### config.mk
export PLATFORM = asap7
export DESIGN_NAME = reg_file_sb
export DESIGN_NICKNAME = d
export VERILOG_FILES = /design/src/rtl/reg_file_sb.sv
export SDC_FILE = /design/constraint.sdc
export NUM_CORES = 1
export LEC_CHECK = 0
export BUFFER_PORTS_ARGS = -buffer_cell BUFx2_ASAP7_75t_R
export CORE_MARGIN = 2
export CORE_UTILIZATION = 65
export CORNER = TC
export CTS_CLUSTER_DIAMETER = 40
export DETAILED_ROUTE_END_ITERATION = 12
export GPL_ROUTABILITY_DRIVEN = 0
export PLACE_DENSITY_LB_ADDON = 0.1
export SKIP_LAST_GASP = 1
export SYNTH_ARGS = -nofsm -noshare
export SYNTH_HDL_FRONTEND = slang
export SYNTH_SLANG_ARGS = --single-unit
export TNS_END_PERCENT = 100
### constraint.sdc
# times in ps, capacitances in fF
create_clock -name Clock -period 1180 [get_ports Clock]
set_input_delay 118 -clock Clock [delete_from_list [all_inputs] [get_ports Clock]]
set_output_delay 118 -clock Clock [all_outputs]
set_load 3 [all_outputs]
### src/rtl/reg_file_sb.sv
// reg_file_sb: DEPTH x DATA_W register file for the decode stage.
//   Two combinational read ports, one write port, an optional hard-wired
//   zero register and a per-register pending-write (busy) scoreboard.
//
// Parameters: DATA_W (register width), ADDR_W (index width, DEPTH = 2**ADDR_W),
//             ZERO_R0 (1: R0 reads 0, ignores writes and issues).
// Ports:
//   Clock, Reset_n             rising-edge clock, async active-low reset
//   RS, RT                     read indices
//   ReadRS, ReadRT             read data (combinational)
//   BusyRS, BusyRT             outstanding producer on RS / RT
//   RegWrite, RD, WriteData    writeback port; clears busy[RD]
//   Issue, IssueRD             sets busy[IssueRD]; wins over a same-edge write
//   PendCount                  registered count of busy registers
//
// Optional feature: define REGFILE_BYPASS_EN to forward a same-cycle writeback
// (data and cleared busy) onto the read ports. Default build reads storage only.

module reg_file_sb_rdport #(
  parameter int DATA_W  = 16,
  parameter int ADDR_W  = 3,
  parameter int DEPTH   = 8,
  parameter int ZERO_R0 = 1
) (
  input  logic [ADDR_W-1:0]             idx,
  input  logic [DEPTH-1:0][DATA_W-1:0]  regs,
  input  logic [DEPTH-1:0]              busyVec,
  input  logic                          bypEn,
  input  logic [ADDR_W-1:0]             wrIdx,
  input  logic [DATA_W-1:0]             wrData,
  input  logic                          issEn,
  input  logic [ADDR_W-1:0]             issIdx,
  output logic [DATA_W-1:0]             rdData,
  output logic                          rdBusy
);
  always_comb begin
    rdData = regs[idx];
    rdBusy = busyVec[idx];
    // Forwarded writeback: the result is ready now, unless a new producer
    // for the same register issues in this very cycle.
    if (bypEn && (idx == wrIdx)) begin
      rdData = wrData;
      rdBusy = issEn && (issIdx == idx);
    end
    if ((ZERO_R0 != 0) && (idx == '0)) begin
      rdData = '0;
      rdBusy = 1'b0;
    end
  end
endmodule

module reg_file_sb #(
  parameter int DATA_W  = 16,
  parameter int ADDR_W  = 3,
  parameter int ZERO_R0 = 1
) (
  input  logic              Clock,
  input  logic              Reset_n,
  input  logic [ADDR_W-1:0] RS,
  input  logic [ADDR_W-1:0] RT,
  output logic [DATA_W-1:0] ReadRS,
  output logic [DATA_W-1:0] ReadRT,
  output logic              BusyRS,
  output logic              BusyRT,
  input  logic              RegWrite,
  input  logic [ADDR_W-1:0] RD,
  input  logic [DATA_W-1:0] WriteData,
  input  logic              Issue,
  input  logic [ADDR_W-1:0] IssueRD,
  output logic [ADDR_W:0]   PendCount
);
  localparam int DEPTH = 1 << ADDR_W;

  logic [DEPTH-1:0][DATA_W-1:0] regs;
  logic [DEPTH-1:0]             busy, busyNext;
  logic [ADDR_W:0]              pendNext;
  logic                         wrOk, issOk, bypEn;
  logic [1:0][ADDR_W-1:0]       rdIdx;
  logic [1:0][DATA_W-1:0]       rdData;
  logic [1:0]                   rdBusy;

  assign wrOk  = RegWrite && !((ZERO_R0 != 0) && (RD == '0));
  assign issOk = Issue    && !((ZERO_R0 != 0) && (IssueRD == '0));

`ifdef REGFILE_BYPASS_EN
  // Gated by reset so every output reads 0 while Reset_n is low.
  assign bypEn = RegWrite && Reset_n;
`else
  assign bypEn = 1'b0;
`endif

  // Clear-then-set ordering lets a same-edge issue win over the writeback.
  always_comb begin
    busyNext = busy;
    if (wrOk)  busyNext[RD]      = 1'b0;
    if (issOk) busyNext[IssueRD] = 1'b1;
  end

  always_comb begin
    pendNext = '0;
    for (int i = 0; i < DEPTH; i++)
      pendNext = pendNext + {{ADDR_W{1'b0}}, busyNext[i]};
  end

  always_ff @(posedge Clock or negedge Reset_n) begin
    if (!Reset_n) begin
      regs      <= '0;
      busy      <= '0;
      PendCount <= '0;
    end else begin
      if (wrOk) regs[RD] <= WriteData;
      busy      <= busyNext;
      PendCount <= pendNext;
    end
  end

  assign rdIdx[0] = RS;
  assign rdIdx[1] = RT;

  reg_file_sb_rdport #(
    .DATA_W(DATA_W), .ADDR_W(ADDR_W), .DEPTH(DEPTH), .ZERO_R0(ZERO_R0)
  ) uRd [1:0] (
    .idx    (rdIdx),
    .regs   (regs),
    .busyVec(busy),
    .bypEn  (bypEn),
    .wrIdx  (RD),
    .wrData (WriteData),
    .issEn  (Issue),
    .issIdx (IssueRD),
    .rdData (rdData),
    .rdBusy (rdBusy)
  );

  assign ReadRS = rdData[0];
  assign ReadRT = rdData[1];
  assign BusyRS = rdBusy[0];
  assign BusyRT = rdBusy[1];
endmodule

Word-level counts from Yosys, hierarchy flattened --
Cells that the tools add are included.
Storage, ports and cells: bits in registers 140, bits in latches 0, bits in writable memories 0, ROM bits 0, input bits 32, output and inout bits 38, logic and storage cells 57, memories kept 0
Operators by class: add/subtract/negate cells 7, $mul 0, divide/modulo/power cells 0, $lt $le $gt $ge 6, eq/ne operators 0, shift operators 0, mux-type cells 21, bitwise operators 3, reduce and logical (&&, ||, !) cells 10
Operator list (number):
- 128-bit bitwise mux | 1
- 16-bit binary-select mux with 3-bit select | 2
- 16-bit two-way mux | 5
- 16-bit demux with 3-bit select | 1
- 4-bit by 1-bit adder with 4-bit output | 4
- 3-bit by 4-bit less-than comparator with 1-bit output (second input constant) | 4
- 8-bit two-way mux | 2
- 3-bit logical NOT | 4
- 8-bit bitwise AND | 1
- 8-bit inverter | 1
- 8-bit OR | 1
- 1-bit binary-select mux with 3-bit select | 2
- 1-bit demux with 3-bit select | 2
- 3-bit by 1-bit >= comparator with 1-bit output (second input constant) | 2
- 1-bit two-way mux | 6
- 3-bit by 1-bit adder with 4-bit output | 1
- 1-bit logical AND | 4
- 2-bit by 1-bit adder with 3-bit output | 1
- 1-bit by 1-bit adder with 2-bit output | 1
- 1-bit logical NOT | 2

Logic depth before layout (Yosys ltp) --
Gate-level depths: netlist (run 1).
depth in word-level cells 16, depth in mapped cells 11, depth with buffers taken out 10

By module --
Synthesis (run 1) repeated with hierarchy kept, for this count alone.
Second synthesis, totals: cell total of the unflattened synthesis 1103, area, all modules 131.249 µm²
By module, submodules not included:
- reg_file_sb | instances 1, cells an instance 547, area an instance 79.665 µm², seq. area each 46.627 µm²
- reg_file_sb_rdport | instances 2, cells an instance 278, area an instance 25.792 µm², seq. area each 0.000 µm²

Worst setup path before layout (run 1) --
OpenSTA, ideal clock, no wires.
kind input to register, start point input RD[2], end point register PendCount[2], setup time 28.3 ps, arrival 452.7 ps, data required time 1151.7 ps, path slack 699.0 ps, stages on the path 11, buffers on the path 1, cell sequence INVx2 -> AND4x1 -> BUFx3 -> OAI21x1 -> XOR2x2 -> FAx1 -> INVx1 -> FAx1 -> OR2x6 -> MAJx2 -> AOI211x1
On the way: cells in the longest elaborated chain, start to end 16, elaborated cells between the ends (all ways) 20, classes of those cells add/sub (7); order compare (2); mux (4); bitwise (3); reduce/logical (4)
Ends and longest elaborated chain:
- start, declared | RTL line 66 | input logic [ADDR_W-1:0] RD,
- 3-bit by 4-bit less-than comparator with 1-bit output (not written as such) / 3-bit by 1-bit >= comparator with 1-bit output (equally long branches) | RTL line 95 | if (wrOk) busyNext[RD] = 1'b0;
- 1-bit logical AND (not written as such) | RTL line 95
- 1-bit two-way mux (not written as such) | RTL line 95
- 1-bit demux with 3-bit select | RTL line 95
- 8-bit inverter (no source line)
- 8-bit bitwise AND (no source line)
- 8-bit two-way mux (*) | RTL line 95
- 8-bit OR (no source line)
- 8-bit two-way mux (*) | RTL line 96 | if (issOk) busyNext[IssueRD] = 1'b1;
- net busyNext[1] | RTL line 75 | logic [DEPTH-1:0] busy, busyNext;
- 1-bit by 1-bit adder with 2-bit output (*) | RTL line 102 | pendNext = pendNext + {{ADDR_W{1'b0}}, busyNext[i]};
- 2-bit by 1-bit adder with 3-bit output (*) | RTL line 102
- 3-bit by 1-bit adder with 4-bit output (*) | RTL line 102
- 4-bit by 1-bit adder with 4-bit output (*) (4 in series) | RTL line 102
- net pendNext[2] | RTL line 76 | logic [ADDR_W:0] pendNext;
- end signal, assigned | RTL line 113 | PendCount <= pendNext;
- end, declared | RTL line 70 | output logic [ADDR_W:0] PendCount
Mark *: on every way through the listed nets, which the timed path passes. The rest lies on a longest branch. A chain may end at the register's enable or synchronous reset.

Final worst setup path (run 1) --
start point input RS[0], end point output ReadRS[4]
On the way: cells in the longest elaborated chain, start to end 3, elaborated cells between the ends (all ways) 4, classes of those cells mux (3); reduce/logical (1)
Ends and longest elaborated chain:
- start, declared | RTL line 59 | input logic [ADDR_W-1:0] RS,
- 16-bit binary-select mux with 3-bit select | RTL line 37 | rdData = regs[idx];
- 16-bit two-way mux (not written as such) | RTL line 37
- 16-bit two-way mux (*) | RTL line 45 | if ((ZERO_R0 != 0) && (idx == '0)) begin
- end, declared | RTL line 61 | output logic [DATA_W-1:0] ReadRS,
Mark *: on every way between the ends. The rest lies on a longest branch, timed or not. The select of a mux whose other input is x is not followed.

==> results of run 1 <==
## critical path: stages
cell and delay [ps]:
BUFx2 35, BUFx3 90, AND2x2 71, AO221x1 40, OA21x2 23, BUFx2 24
## power breakdown
part | switching, uW | total (uW) | internal, uW
Clock | 48.9 | 134 | 85.2
Sequential | 25.6 | 169 | 143
Combinational | 70.6 | 149 | 78.8
Total | 145 | 453 | 308
## through the flow
| step | setup slack [ps] | instance area (um^2) | hold slack (ps) | std cells | power, uW |
|---|---|---|---|---|---|
| 3_3_place_gp | 604 | 121 | 65.9 | 1079 | 317 |
| 2_1_floorplan | 699 | 117 | 62.7 | 971 | 293 |
| 5_1_grt | 613 | 126 | 54.0 | 1110 | 466 |
| 6_report | 625 | 126 | 57.2 | 1110 | 453 |
| 4_1_cts | 635 | 126 | 54.8 | 1110 | 453 |
| 3_5_place_dp | 593 | 121 | 66.1 | 1079 | 319 |
## synth_stat cells (all sizes together)
cell,count
AO21,145
DFFASRHQN,123
NOR2,110
INV,91
NAND2,73
OA21,71
BUF,67
OA211,36
AND2,35
OAI21,34
AO221,32
AND4,6
OR4,4
AO32,3
XOR2,3
AND3,2
FA,2
OR2,2
XNOR2,2
AOI211,1
AOI21,1
MAJ,1
NOR3,1
OAI22,1
OR3,1
OR5,1
TIEHI,1
## cells by family (layout without fill, tap and decap cells)
group | after synthesis | count (layout) | synth area share (%)
xor gates and xnor gates | 5 | 5 | 0.731
buffers and inverters | 158 | 203 | 8.06
AOI/OAI and AO/OA | 324 | 324 | 30.0
and+or+nand+nor | 235 | 235 | 18.9
DFF | 123 | 123 | 41.8
other | 1 | 123 | 0.0392
adders and majority gates | 3 | 3 | 0.483
## worst max path at each step
stage | slack (ps) | to
finish | 625 | ReadRS[4]
global route | 613 | ReadRS[8]
CTS | 635 | ReadRS[11]
detailed placement | 593 | PendCount[2]
global placement | 604 | PendCount[2]
floorplan | 699 | PendCount[2]
## layout make-up
type                       count  area (um^2)  share of cell area, %
multi-input combinational    567         56.0                   44.4
sequential                   123         46.6                   37.0
timing repair buffer          81         6.09                   4.83
tie                          123         5.38                   4.27
clock buffer                  27         4.93                   3.91
inverter                      91         4.01                   3.18
tap                           94         2.74                   2.17
clock inverter                 4        0.292                  0.231
## state kept, by name (all words and copies together) (netlist names)
signal,flops
regs,112
PendCount,4
busy,7
## layer usage
metal,part of all wire (%),wire length (um),up-vias
M7,0,0,-
M6,0,0,0
M5,2.6,64,2
M4,15,356,84
M3,49,1210,697
M2,33,811,4430
M1,-,-,3040
==> out/results.ini, run 1 <==
[run_status]
outcome = finished clean

[routing]
post_drt_wl_per_cell_um = 2.20
drt_wl_total_mm = 2.44
drc = 0
vias_per_cell = 7.44
drt_iter0_drc = 233
detail-route-antenna-nets = 0
num_vias = 8253
dr.pass1.iters = 4

[place]
dp_hpwl_mm = 1.58
place.port_buffers = 69

[floorplanning]
pin_count = 70
dieArea_um2 = 293
die_h_um = 17.1
coreArea_um2 = 165
initial_utilization_pct = 67.6
die_x_um = 17.1
rows = 47

[timing]
hold_viol_final = 0
period_share_pct = 47.0
worst_slew_pin_slew_ps = 245
tns_ps = 0
period_minus_slack_ps = 555
slew_headroom_pct = 23.3
report.final.slew_viol_count = 0
setup-violations-final = 0
fmax_ghz = 1.80
fin_skew_ps = 3.19
rsz0062_at_grt = no

[clocking]
cts_resized = 0
htreeDepth = 4
cts_sinks = 123
clk_pin_slew_ps = 14
cts_buffer_depth = 2
numCtsBuffers = 17
post-cts-setup-buffers = 0
clkLatencyLatePin_ps = 82
cts_tree = built
root_buffer = BUFx4
cts_hold_buf = 0

[global_route]
grt_use_m2_pct = 23.5
grt_first_pass_wirelength_mm = 3.86
use_m4_pct = 2.59
m3_usage_pct = 20.2
grt_usage_pct = 10.0
grt.busiest_layer = M2
grt_pass1_vias = 7336
grt_max_degree = 74
overflow = 0

[worst_setup_path]
cp-end-kind = output port
cp.required_ps = 1062
rr_startpoint = busy[3]
crit_fanout = 73
worst-r2r-cell-count = 8
critical_path_class = in -> out
worstReg2RegEnd = PendCount[2]
cp.arrival_ps = 437
startpoint = RS[0]
worst_setup_path_start_kind = input pin
r2r_setup_slack_ps = 784

[finish]
layout_common_cells = 145 x AO21x1, 123 x DFFASRHQNx1, 123 x TIEHIx1, 110 x NOR2x1, 89 x INVx1
final_common_cell = AO21x1
antenna_cells = 0
n_fill_cell = 894
layout-drive-gt1-share_pct = 26.1
nets = 1038
syn_to_final_growth_pct = 12.9
utilization_pct = 76.3

[min_path]
hold_class = in -> async

[synthesis]
netlist_top_cells_area = DFFASRHQNx1 42%, AO21x1 11%, NOR2x1 8.6%
syn-mean-instance-area_um2 = 0.132
ys_warn_count = 1
syn_area_um2 = 112
yosysTopAreaCell = DFFASRHQNx1
ys_ff_latch = 123
ys_types = 33
postSynthCellCount = 849
synth-seq-area-share_pct = 41.8
netlist.area_leader.share_pct = 41.8

[pwr]
power.density_nw_per_um2 = 3590
p_leak_uw = 0.0792
peakVddDrop_v = 0.00117

[job]
cap_viol_max_count = 0

(Power assumes the default switching activity.)
==> inputs of run 2 (changes only) <==
--- a/config.mk
+++ b/config.mk
@@ -7,7 +7,7 @@
 export LEC_CHECK = 0
 export BUFFER_PORTS_ARGS = -buffer_cell BUFx2_ASAP7_75t_R
 export CORE_MARGIN = 2
-export CORE_UTILIZATION = 65
+export CORE_UTILIZATION = 61
 export CORNER = TC
 export CTS_CLUSTER_DIAMETER = 40
 export DETAILED_ROUTE_END_ITERATION = 12
==> constraint.sdc (replaced) <==
# times in ps, capacitances in fF
create_clock -name Clock -period 520 [get_ports Clock]
set_input_delay 52 -clock Clock [delete_from_list [all_inputs] [get_ports Clock]]
set_output_delay 52 -clock Clock [all_outputs]
set_load 3 [all_outputs]
==> run 2 against run 1 <==
  * Sequential cell count unchanged
  * Via count grew 0.34%
  * Clock skew down 0.067 ps
  * Non-clock buffer count increased by 18
  * Design area grew 1.3%
  * Wire length grew 3.0%
  * Power up 130%
  * Global-route usage about the same
  * Die area rose by 5.0%
  * Utilization is 4.5 points lower
  * First-iteration DRC count rose by 35%
  * Combinational power grew 130%
  * Critical path type unchanged
  * Largest cell class unchanged
==> out/results.ini, run 2 (same netlist as run 1, synthesis figures left out) <==
[pwr]
p_leak_uw = 0.0809  ; was 0.0792 uW
peakVddDrop_v = 0.00244  ; was 0.00117 V
power.density_nw_per_um2 = 8060  ; was 3590 nW/um^2
total_power_uw = 1030  ; was 453 uW

[routing]
post_drt_wl_per_cell_um = 2.22  ; was 2.20 um
detail-route-antenna-nets = 0  ; unchanged
wl_m3_mm = 1.25  ; was 1.21 mm
dr.pass1.iters = 4  ; unchanged
wl_m2_um = 844  ; was 811 um
vias_per_cell = 7.32  ; was 7.44
drc = 0  ; unchanged
wl_m4_um = 340  ; was 356 um
drt_iter0_drc = 314  ; was 233
drt_wl_total_mm = 2.51  ; was 2.44 mm
num_vias = 8281  ; was 8253

[floorplanning]
dieArea_um2 = 307  ; was 293 um^2
die_h_um = 17.5  ; was 17.1 um
pin_count = 70  ; unchanged
die_x_um = 17.5  ; was 17.1 um
coreArea_um2 = 178  ; was 165 um^2
initial_utilization_pct = 62.8  ; was 67.6%
rows = 49  ; was 47

[timing]
setup-violations-final = 0  ; unchanged
hold_viol_final = 0  ; unchanged
report.final.slew_viol_count = 0  ; unchanged
period_share_pct = 78.2
period_minus_slack_ps = 407
fmax_ghz = 2.46
rsz0062_at_grt = no  ; unchanged
worst_slew_pin_slew_ps = 232  ; was 245 ps
slew_headroom_pct = 27.4  ; was 23.3%
worst_slack_ps = 113  ; was 625 ps
tns_ps = 0  ; unchanged
fin_skew_ps = 3.12  ; was 3.19 ps

[worst_setup_path]
crit_fanout = 26  ; was 73
cp.arrival_ps = 355  ; was 437 ps
cp-end-kind = output port  ; unchanged
critical_path_class = in -> out  ; unchanged
rr_startpoint = busy[3]  ; unchanged
worst_setup_path_start_kind = input pin  ; unchanged
cp.required_ps = 468  ; was 1062 ps
startpoint = RS[0]  ; unchanged

[place]
dp_hpwl_mm = 1.56  ; was 1.58 mm
placed_cells = 1084  ; was 1079
place_ws_ps = 65.4  ; was 593 ps
place.port_buffers = 69  ; unchanged

[job]
cap_viol_max_count = 0  ; unchanged

[global_route]
grt_usage_pct = 10.0  ; about the same
grt_first_pass_wirelength_mm = 3.91  ; was 3.86 mm
grt_max_degree = 72  ; was 74
overflow = 0  ; unchanged
grt_pass1_vias = 7310  ; was 7336

[clocking]
numCtsBuffers = 17  ; unchanged
root_buffer = BUFx4  ; unchanged
htreeDepth = 4  ; unchanged
cts_sinks = 123  ; unchanged
clkLatencyLatePin_ps = 82  ; about the same
post-cts-setup-buffers = 0  ; unchanged
clk_pin_slew_ps = 14  ; about the same
cts_buffer_depth = 2  ; unchanged
cts_tree = built  ; unchanged

[min_path]
hold_class = in -> async  ; unchanged

[finish]
largest_register_ff_count = 112  ; unchanged
syn_to_final_growth_pct = 14.4  ; was 12.9%
n_fill_cell = 1023  ; was 894
fin_cells = 1131  ; was 1110
layout_common_cells = 145 x AO21x1, 123 x DFFASRHQNx1, 123 x TIEHIx1, 110 x NOR2x1, 89 x INVx1  ; unchanged
antenna_cells = 0  ; unchanged
final_common_cell = AO21x1  ; unchanged
largest_registers = regs: 112 flops, busy: 7 flops, PendCount: 4 flops  ; unchanged
utilization_pct = 71.8  ; was 76.3%
nets = 1056  ; was 1038
layout-drive-gt1-share_pct = 27.3  ; was 26.1%
top_register = regs  ; unchanged

[run_status]
outcome = finished clean  ; unchanged

## run 2: changes by cell type in the layout (fill, tap and decap cells not counted), sizes merged
cell | before | now
BUF | 108 | 125
## run 2: per-layer routing
metal / part of all wire, % / vias to the layer above / global-route usage, %
M7: 0 / - / 0
M6: 0 / 0 / 0
M5: 3.2 / 2 / 2.57
M4: 14 / 85 / 3.32
M3: 50 / 642 / 20.4
M2: 34 / 4479 / 22.6
M1: - / 3073 / -
## run 2: stage by stage
step	area, um^2	hold WS (ps)
2_1_floorplan	117	30.8
3_5_place_dp	121	66.6
6_report	128	2.55
4_1_cts	127	0.204
3_3_place_gp	121	64.5
5_1_grt	128	0.104
## run 2: critical path: stages
cell     delay (ps)
BUFx2            55
INVx1            97
OA211x2          64
OR3x1            30
OA21x2           18
BUFx2            25
## run 2: path summary, 6_finish.rpt
| path | end | slack (ps) | depth (start not counted) |
|---|---|---|---|
| worst max-delay path | BusyRS | 113 | 6 |
| worst min-delay path | regs[113] | 3 | 2 |
| worst max register to register | PendCount[2] | 121 | 8 |
| worst min register to register | busy[1] | 66 | 1 |
| max in group asynchronous | regs[57] | 371 | 3 |
| min in group Clock | busy[1] | 4 | 3 |
## run 2: cell type report
| cell class | instances | area [um^2] | share of cell area (%) |
|---|---|---|---|
| Inverter | 91 | 4.01 | 3.14 |
| Clock inverter | 4 | 0.306 | 0.240 |
| Sequential cell | 123 | 46.6 | 36.5 |
| Tie cell | 123 | 5.38 | 4.21 |
| Tap cell | 98 | 2.86 | 2.24 |
| Clock buffer | 26 | 4.93 | 3.86 |
| Multi-Input combinational cell | 567 | 56.0 | 43.8 |
| Timing Repair Buffer | 99 | 7.60 | 5.95 |
## run 2: timing repair
item                                    in CTS  in global routing
endpoints found under the hold margin       49                 37
hold buffers                                10                  7
endpoints found under the setup margin       0                  0
resized for setup                            0                  0
## run 2: power breakdown
group          switching [uW]  internal (uW)  total, uW
combinational             160            180        341
clock                     112            195        307
sequential               56.8            325        382
total                     329            700       1030
==> inputs of run 3 (changes only) <==
--- a/config.mk
+++ b/config.mk
@@ -5,9 +5,10 @@
 export SDC_FILE = /design/constraint.sdc
 export NUM_CORES = 1
 export LEC_CHECK = 0
+export ABC_AREA = 1
 export BUFFER_PORTS_ARGS = -buffer_cell BUFx2_ASAP7_75t_R
 export CORE_MARGIN = 2
-export CORE_UTILIZATION = 61
+export CORE_UTILIZATION = 55
 export CORNER = TC
 export CTS_CLUSTER_DIAMETER = 40
 export DETAILED_ROUTE_END_ITERATION = 12
==> constraint.sdc (replaced) <==
# times in ps, capacitances in fF
create_clock -name Clock -period 350 [get_ports Clock]
set_input_delay 35 -clock Clock [delete_from_list [all_inputs] [get_ports Clock]]
set_output_delay 35 -clock Clock [all_outputs]
set_load 3 [all_outputs]
==> run 3 against run 2 <==
  * Hold slack better by 4.5 ps
  * Non-clock buffer count increased by 52
  * Synthesized cell count rose by 10%
  * Via count up 8.2%
  * Combinational power is 57% higher
  * Area after synthesis rose by 2.8%
  * Power rose by 47%
  * Sequential share of layout area decreased by 2.2 points
  * Clock skew rose by 0.37 ps
  * Register-to-register slack worse by 120 ps
  * First-iteration DRC count decreased by 39%
  * Largest cell class unchanged
  * Largest power group is now combinational cells
==> out/results.ini, run 3 <==
[worst_setup_path]
critical_path_class = reg -> reg  ; was in -> out
slowest_delay_ps = 65  ; was 97 ps
worst_setup_path_start_kind = flop  ; was input pin
cp.required_ps = 412  ; was 468 ps
cp_num_buf_inv = 2  ; was 3
cpMostUsedCell = FAx1  ; was BUFx2
path_cells = AOI21x1, NOR2x1, XOR2x2, FAx1, INVx1, FAx1, BUFx3, NOR2x2, AND4x2  ; was BUFx2, INVx1, OA211x2, OR3x1, OA21x2, BUFx2
crit_slowest_cell = DFFASRHQNx1  ; was INVx1
cp.arrival_ps = 407  ; was 355 ps
rr_startpoint = busy[1]  ; was busy[3]
worst-r2r-cell-count = 9  ; was 8
startpoint = busy[1]  ; was RS[0]
path_depth = 9  ; was 6
crit_fanout = 3  ; was 26
crit_family = adder cells  ; was buffers and inverters
cp-end-kind = flop  ; was output port

[synthesis]
synth-main-ff-cell = DFFASRHQNx1  ; unchanged
yosys-top-cells-count = 239 x OA21x2, 180 x AO21x1, 152 x INVx1  ; was 145 x AO21x1, 123 x DFFASRHQNx1, 110 x NOR2x1
ys_types = 26  ; was 33
syn_area_um2 = 115  ; was 112 um^2
yosysTopAreaCell = DFFASRHQNx1  ; unchanged
ys_ff_latch = 123  ; unchanged
syn-mean-instance-area_um2 = 0.123  ; was 0.132 um^2
netlist.area_leader.share_pct = 40.6  ; was 41.8%
async_flop_share_pct = 100  ; unchanged
ys_warn_count = 1  ; unchanged
synth_most_common_cell = OA21x2  ; was AO21x1
netlist_top_cells_area = DFFASRHQNx1 41%, OA21x2 21%, AO21x1 14%  ; was DFFASRHQNx1 42%, AO21x1 11%, NOR2x1 8.6%
postSynthCellCount = 934  ; was 849
synth-seq-area-share_pct = 40.6  ; was 41.8%

[finish]
fin_cells = 1276  ; was 1131
stdcell_area_um2 = 136  ; was 128 um^2
nets = 1194  ; was 1056
layout_common_cells = 239 x OA21x2, 180 x AO21x1, 152 x INVx1, 123 x DFFASRHQNx1, 123 x TIEHIx1  ; was 145 x AO21x1, 123 x DFFASRHQNx1, 123 x TIEHIx1, 110 x NOR2x1, 89 x INVx1
largest_register_ff_count = 112  ; unchanged
n_fill_cell = 1178  ; was 1023
layout-drive-gt1-share_pct = 37.6  ; was 27.3%
largest_registers = regs: 112 flops, busy: 7 flops, PendCount: 4 flops  ; unchanged
antenna_cells = 0  ; unchanged
top_register = regs  ; unchanged
final_common_cell = OA21x2  ; was AO21x1
utilization_pct = 67.4  ; was 71.8%
syn_to_final_growth_pct = 18.4  ; was 14.4%

[run_status]
outcome = finished clean  ; unchanged

[timing]
report.final.slew_viol_count = 0  ; unchanged
worst_slack_ps = 4.75  ; was 113 ps
setup-violations-final = 0  ; unchanged
rsz0062_at_grt = yes  ; was no
hold_viol_final = 0  ; unchanged
slew_headroom_pct = 44.6  ; was 27.4%
tns_ps = 0  ; unchanged
fmax_ghz = 2.90
period_share_pct = 98.6
fin_skew_ps = 3.49  ; was 3.12 ps
worst_slew_pin_slew_ps = 177  ; was 232 ps
period_minus_slack_ps = 345

[global_route]
grt_usage_pct = 9.85  ; was 10.0%
grt_use_m2_pct = 22.6  ; about the same
overflow = 0  ; unchanged
m3_usage_pct = 20.9  ; was 20.4%
grt_first_pass_wirelength_mm = 4.28  ; was 3.91 mm
use_m4_pct = 2.08  ; was 3.32%
grt_pass1_vias = 8002  ; was 7310
grt_max_degree = 52  ; was 72
grt.busiest_layer = M2  ; unchanged

[place]
place.port_buffers = 69  ; unchanged
place_area_um2 = 128  ; was 121 um^2
dp_hpwl_mm = 1.74  ; was 1.56 mm
placed_cells = 1207  ; was 1084
place_ws_ps = -56.3  ; was 65.4 ps

[pwr]
p_leak_uw = 0.0968  ; was 0.0809 uW
peakVddDrop_v = 0.00395  ; was 0.00244 V
power.density_nw_per_um2 = 11100  ; was 8060 nW/um^2

[min_path]
hold_class = in -> async  ; unchanged

[routing]
detail-route-antenna-nets = 0  ; unchanged
drt_wl_total_mm = 2.75  ; was 2.51 mm
post_drt_wl_per_cell_um = 2.16  ; was 2.22 um
vias_per_cell = 7.02  ; was 7.32
num_vias = 8961  ; was 8281
drc = 0  ; unchanged
drt_iter0_drc = 190  ; was 314
dr.pass1.iters = 4  ; unchanged

[floorplanning]
rows = 52  ; was 49
die_x_um = 18.4  ; was 17.5 um
initial_utilization_pct = 56.9  ; was 62.8%
dieArea_um2 = 340  ; was 307 um^2
pin_count = 70  ; unchanged
coreArea_um2 = 202  ; was 178 um^2
die_h_um = 18.4  ; was 17.5 um

[clocking]
cts_buffer_depth = 2  ; unchanged
htreeDepth = 4  ; unchanged
clkLatencyLatePin_ps = 83  ; was 82 ps
numCtsBuffers = 17  ; unchanged
cts_sinks = 123  ; unchanged
root_buffer = BUFx4  ; unchanged
cts_tree = built  ; unchanged
clk_pin_slew_ps = 15  ; was 14 ps
cts_resized = 0  ; unchanged

[job]
cap_viol_max_count = 0  ; unchanged

run 3: cell count changes after synthesis, sizes merged, moves of 4 or more:
cell,before,now
AND2,35,1
AND4,6,1
AO21,145,180
AO221,32,0
AOI21,1,5
INV,91,161
NAND2,73,11
NOR2,110,125
OA21,71,239
OA211,36,0
OAI21,34,5
OR4,4,0
run 3: kinds of logic (layout without fill, tap and decap cells):
family	after synthesis	in the layout	share of synthesized area, %
flip-flops	123	123	40.6
adder cells (fa/ha/maj)	2	2	0.356
AO/OA/AOI/OAI	433	433	36.4
other	1	123	0.0381
buffers and inverters	227	343	10.6
XOR/XNOR	3	3	0.419
AND/OR/NAND/NOR	145	145	11.6
run 3: routing by layer:
layer  wire (um)  part of all wire [%]
M7             0                     0
M6             0                     0
M5            61                   2.2
M4           350                    13
M3          1420                    51
M2           925                    34
run 3: final cells by class:
cell class              count  area (um^2)  share of cell area (%)
flip-flops and latches    123         46.6                    34.3
repair buffers            151         12.3                    9.03
clock inverters             3        0.219                   0.161
well taps                 104         3.03                    2.23
multi-input cells         583         56.0                    41.2
inverters                 161         7.22                    5.31
tie cells                 123         5.38                    3.96
clock buffers              28         5.23                    3.85
run 3: per-stage QoR:
step / total power (uW) / hold WS [ps]
2_1_floorplan: 928 / 13.8
3_3_place_gp: 1020 / 59.8
3_5_place_dp: 1030 / 59.2
4_1_cts: 1510 / 4.23
5_1_grt: 1560 / 0.668
6_report: 1510 / 7.07
run 3: timing repair:
item	CTS	global route
setup buffers	2	0
endpoints found under the setup margin	4	4
pin swaps	2	1
hold buffers	36	0
endpoints found under the hold margin	89	0
run 3: report_power, final:
| part | switching [uW] | internal [uW] |
|---|---|---|
| registers | 40.6 | 461 |
| logic | 270 | 266 |
| clock network | 168 | 305 |
| total | 479 | 1030 |
run 3: worst paths after layout:
path | slack (ps) | endpoint
worst max-delay path | 5 | PendCount[3]
worst min register to register | 72 | regs[80]
max in group asynchronous | 264 | regs[127]
worst max register to register | 5 | PendCount[3]
min in group Clock | 8 | busy[3]
worst min-delay path | 7 | regs[48]
run 3: worst min-delay path, cell delays in order:
cell and delay (ps):
BUFx2 13, BUFx2 16, BUFx3 21, BUFx10 33
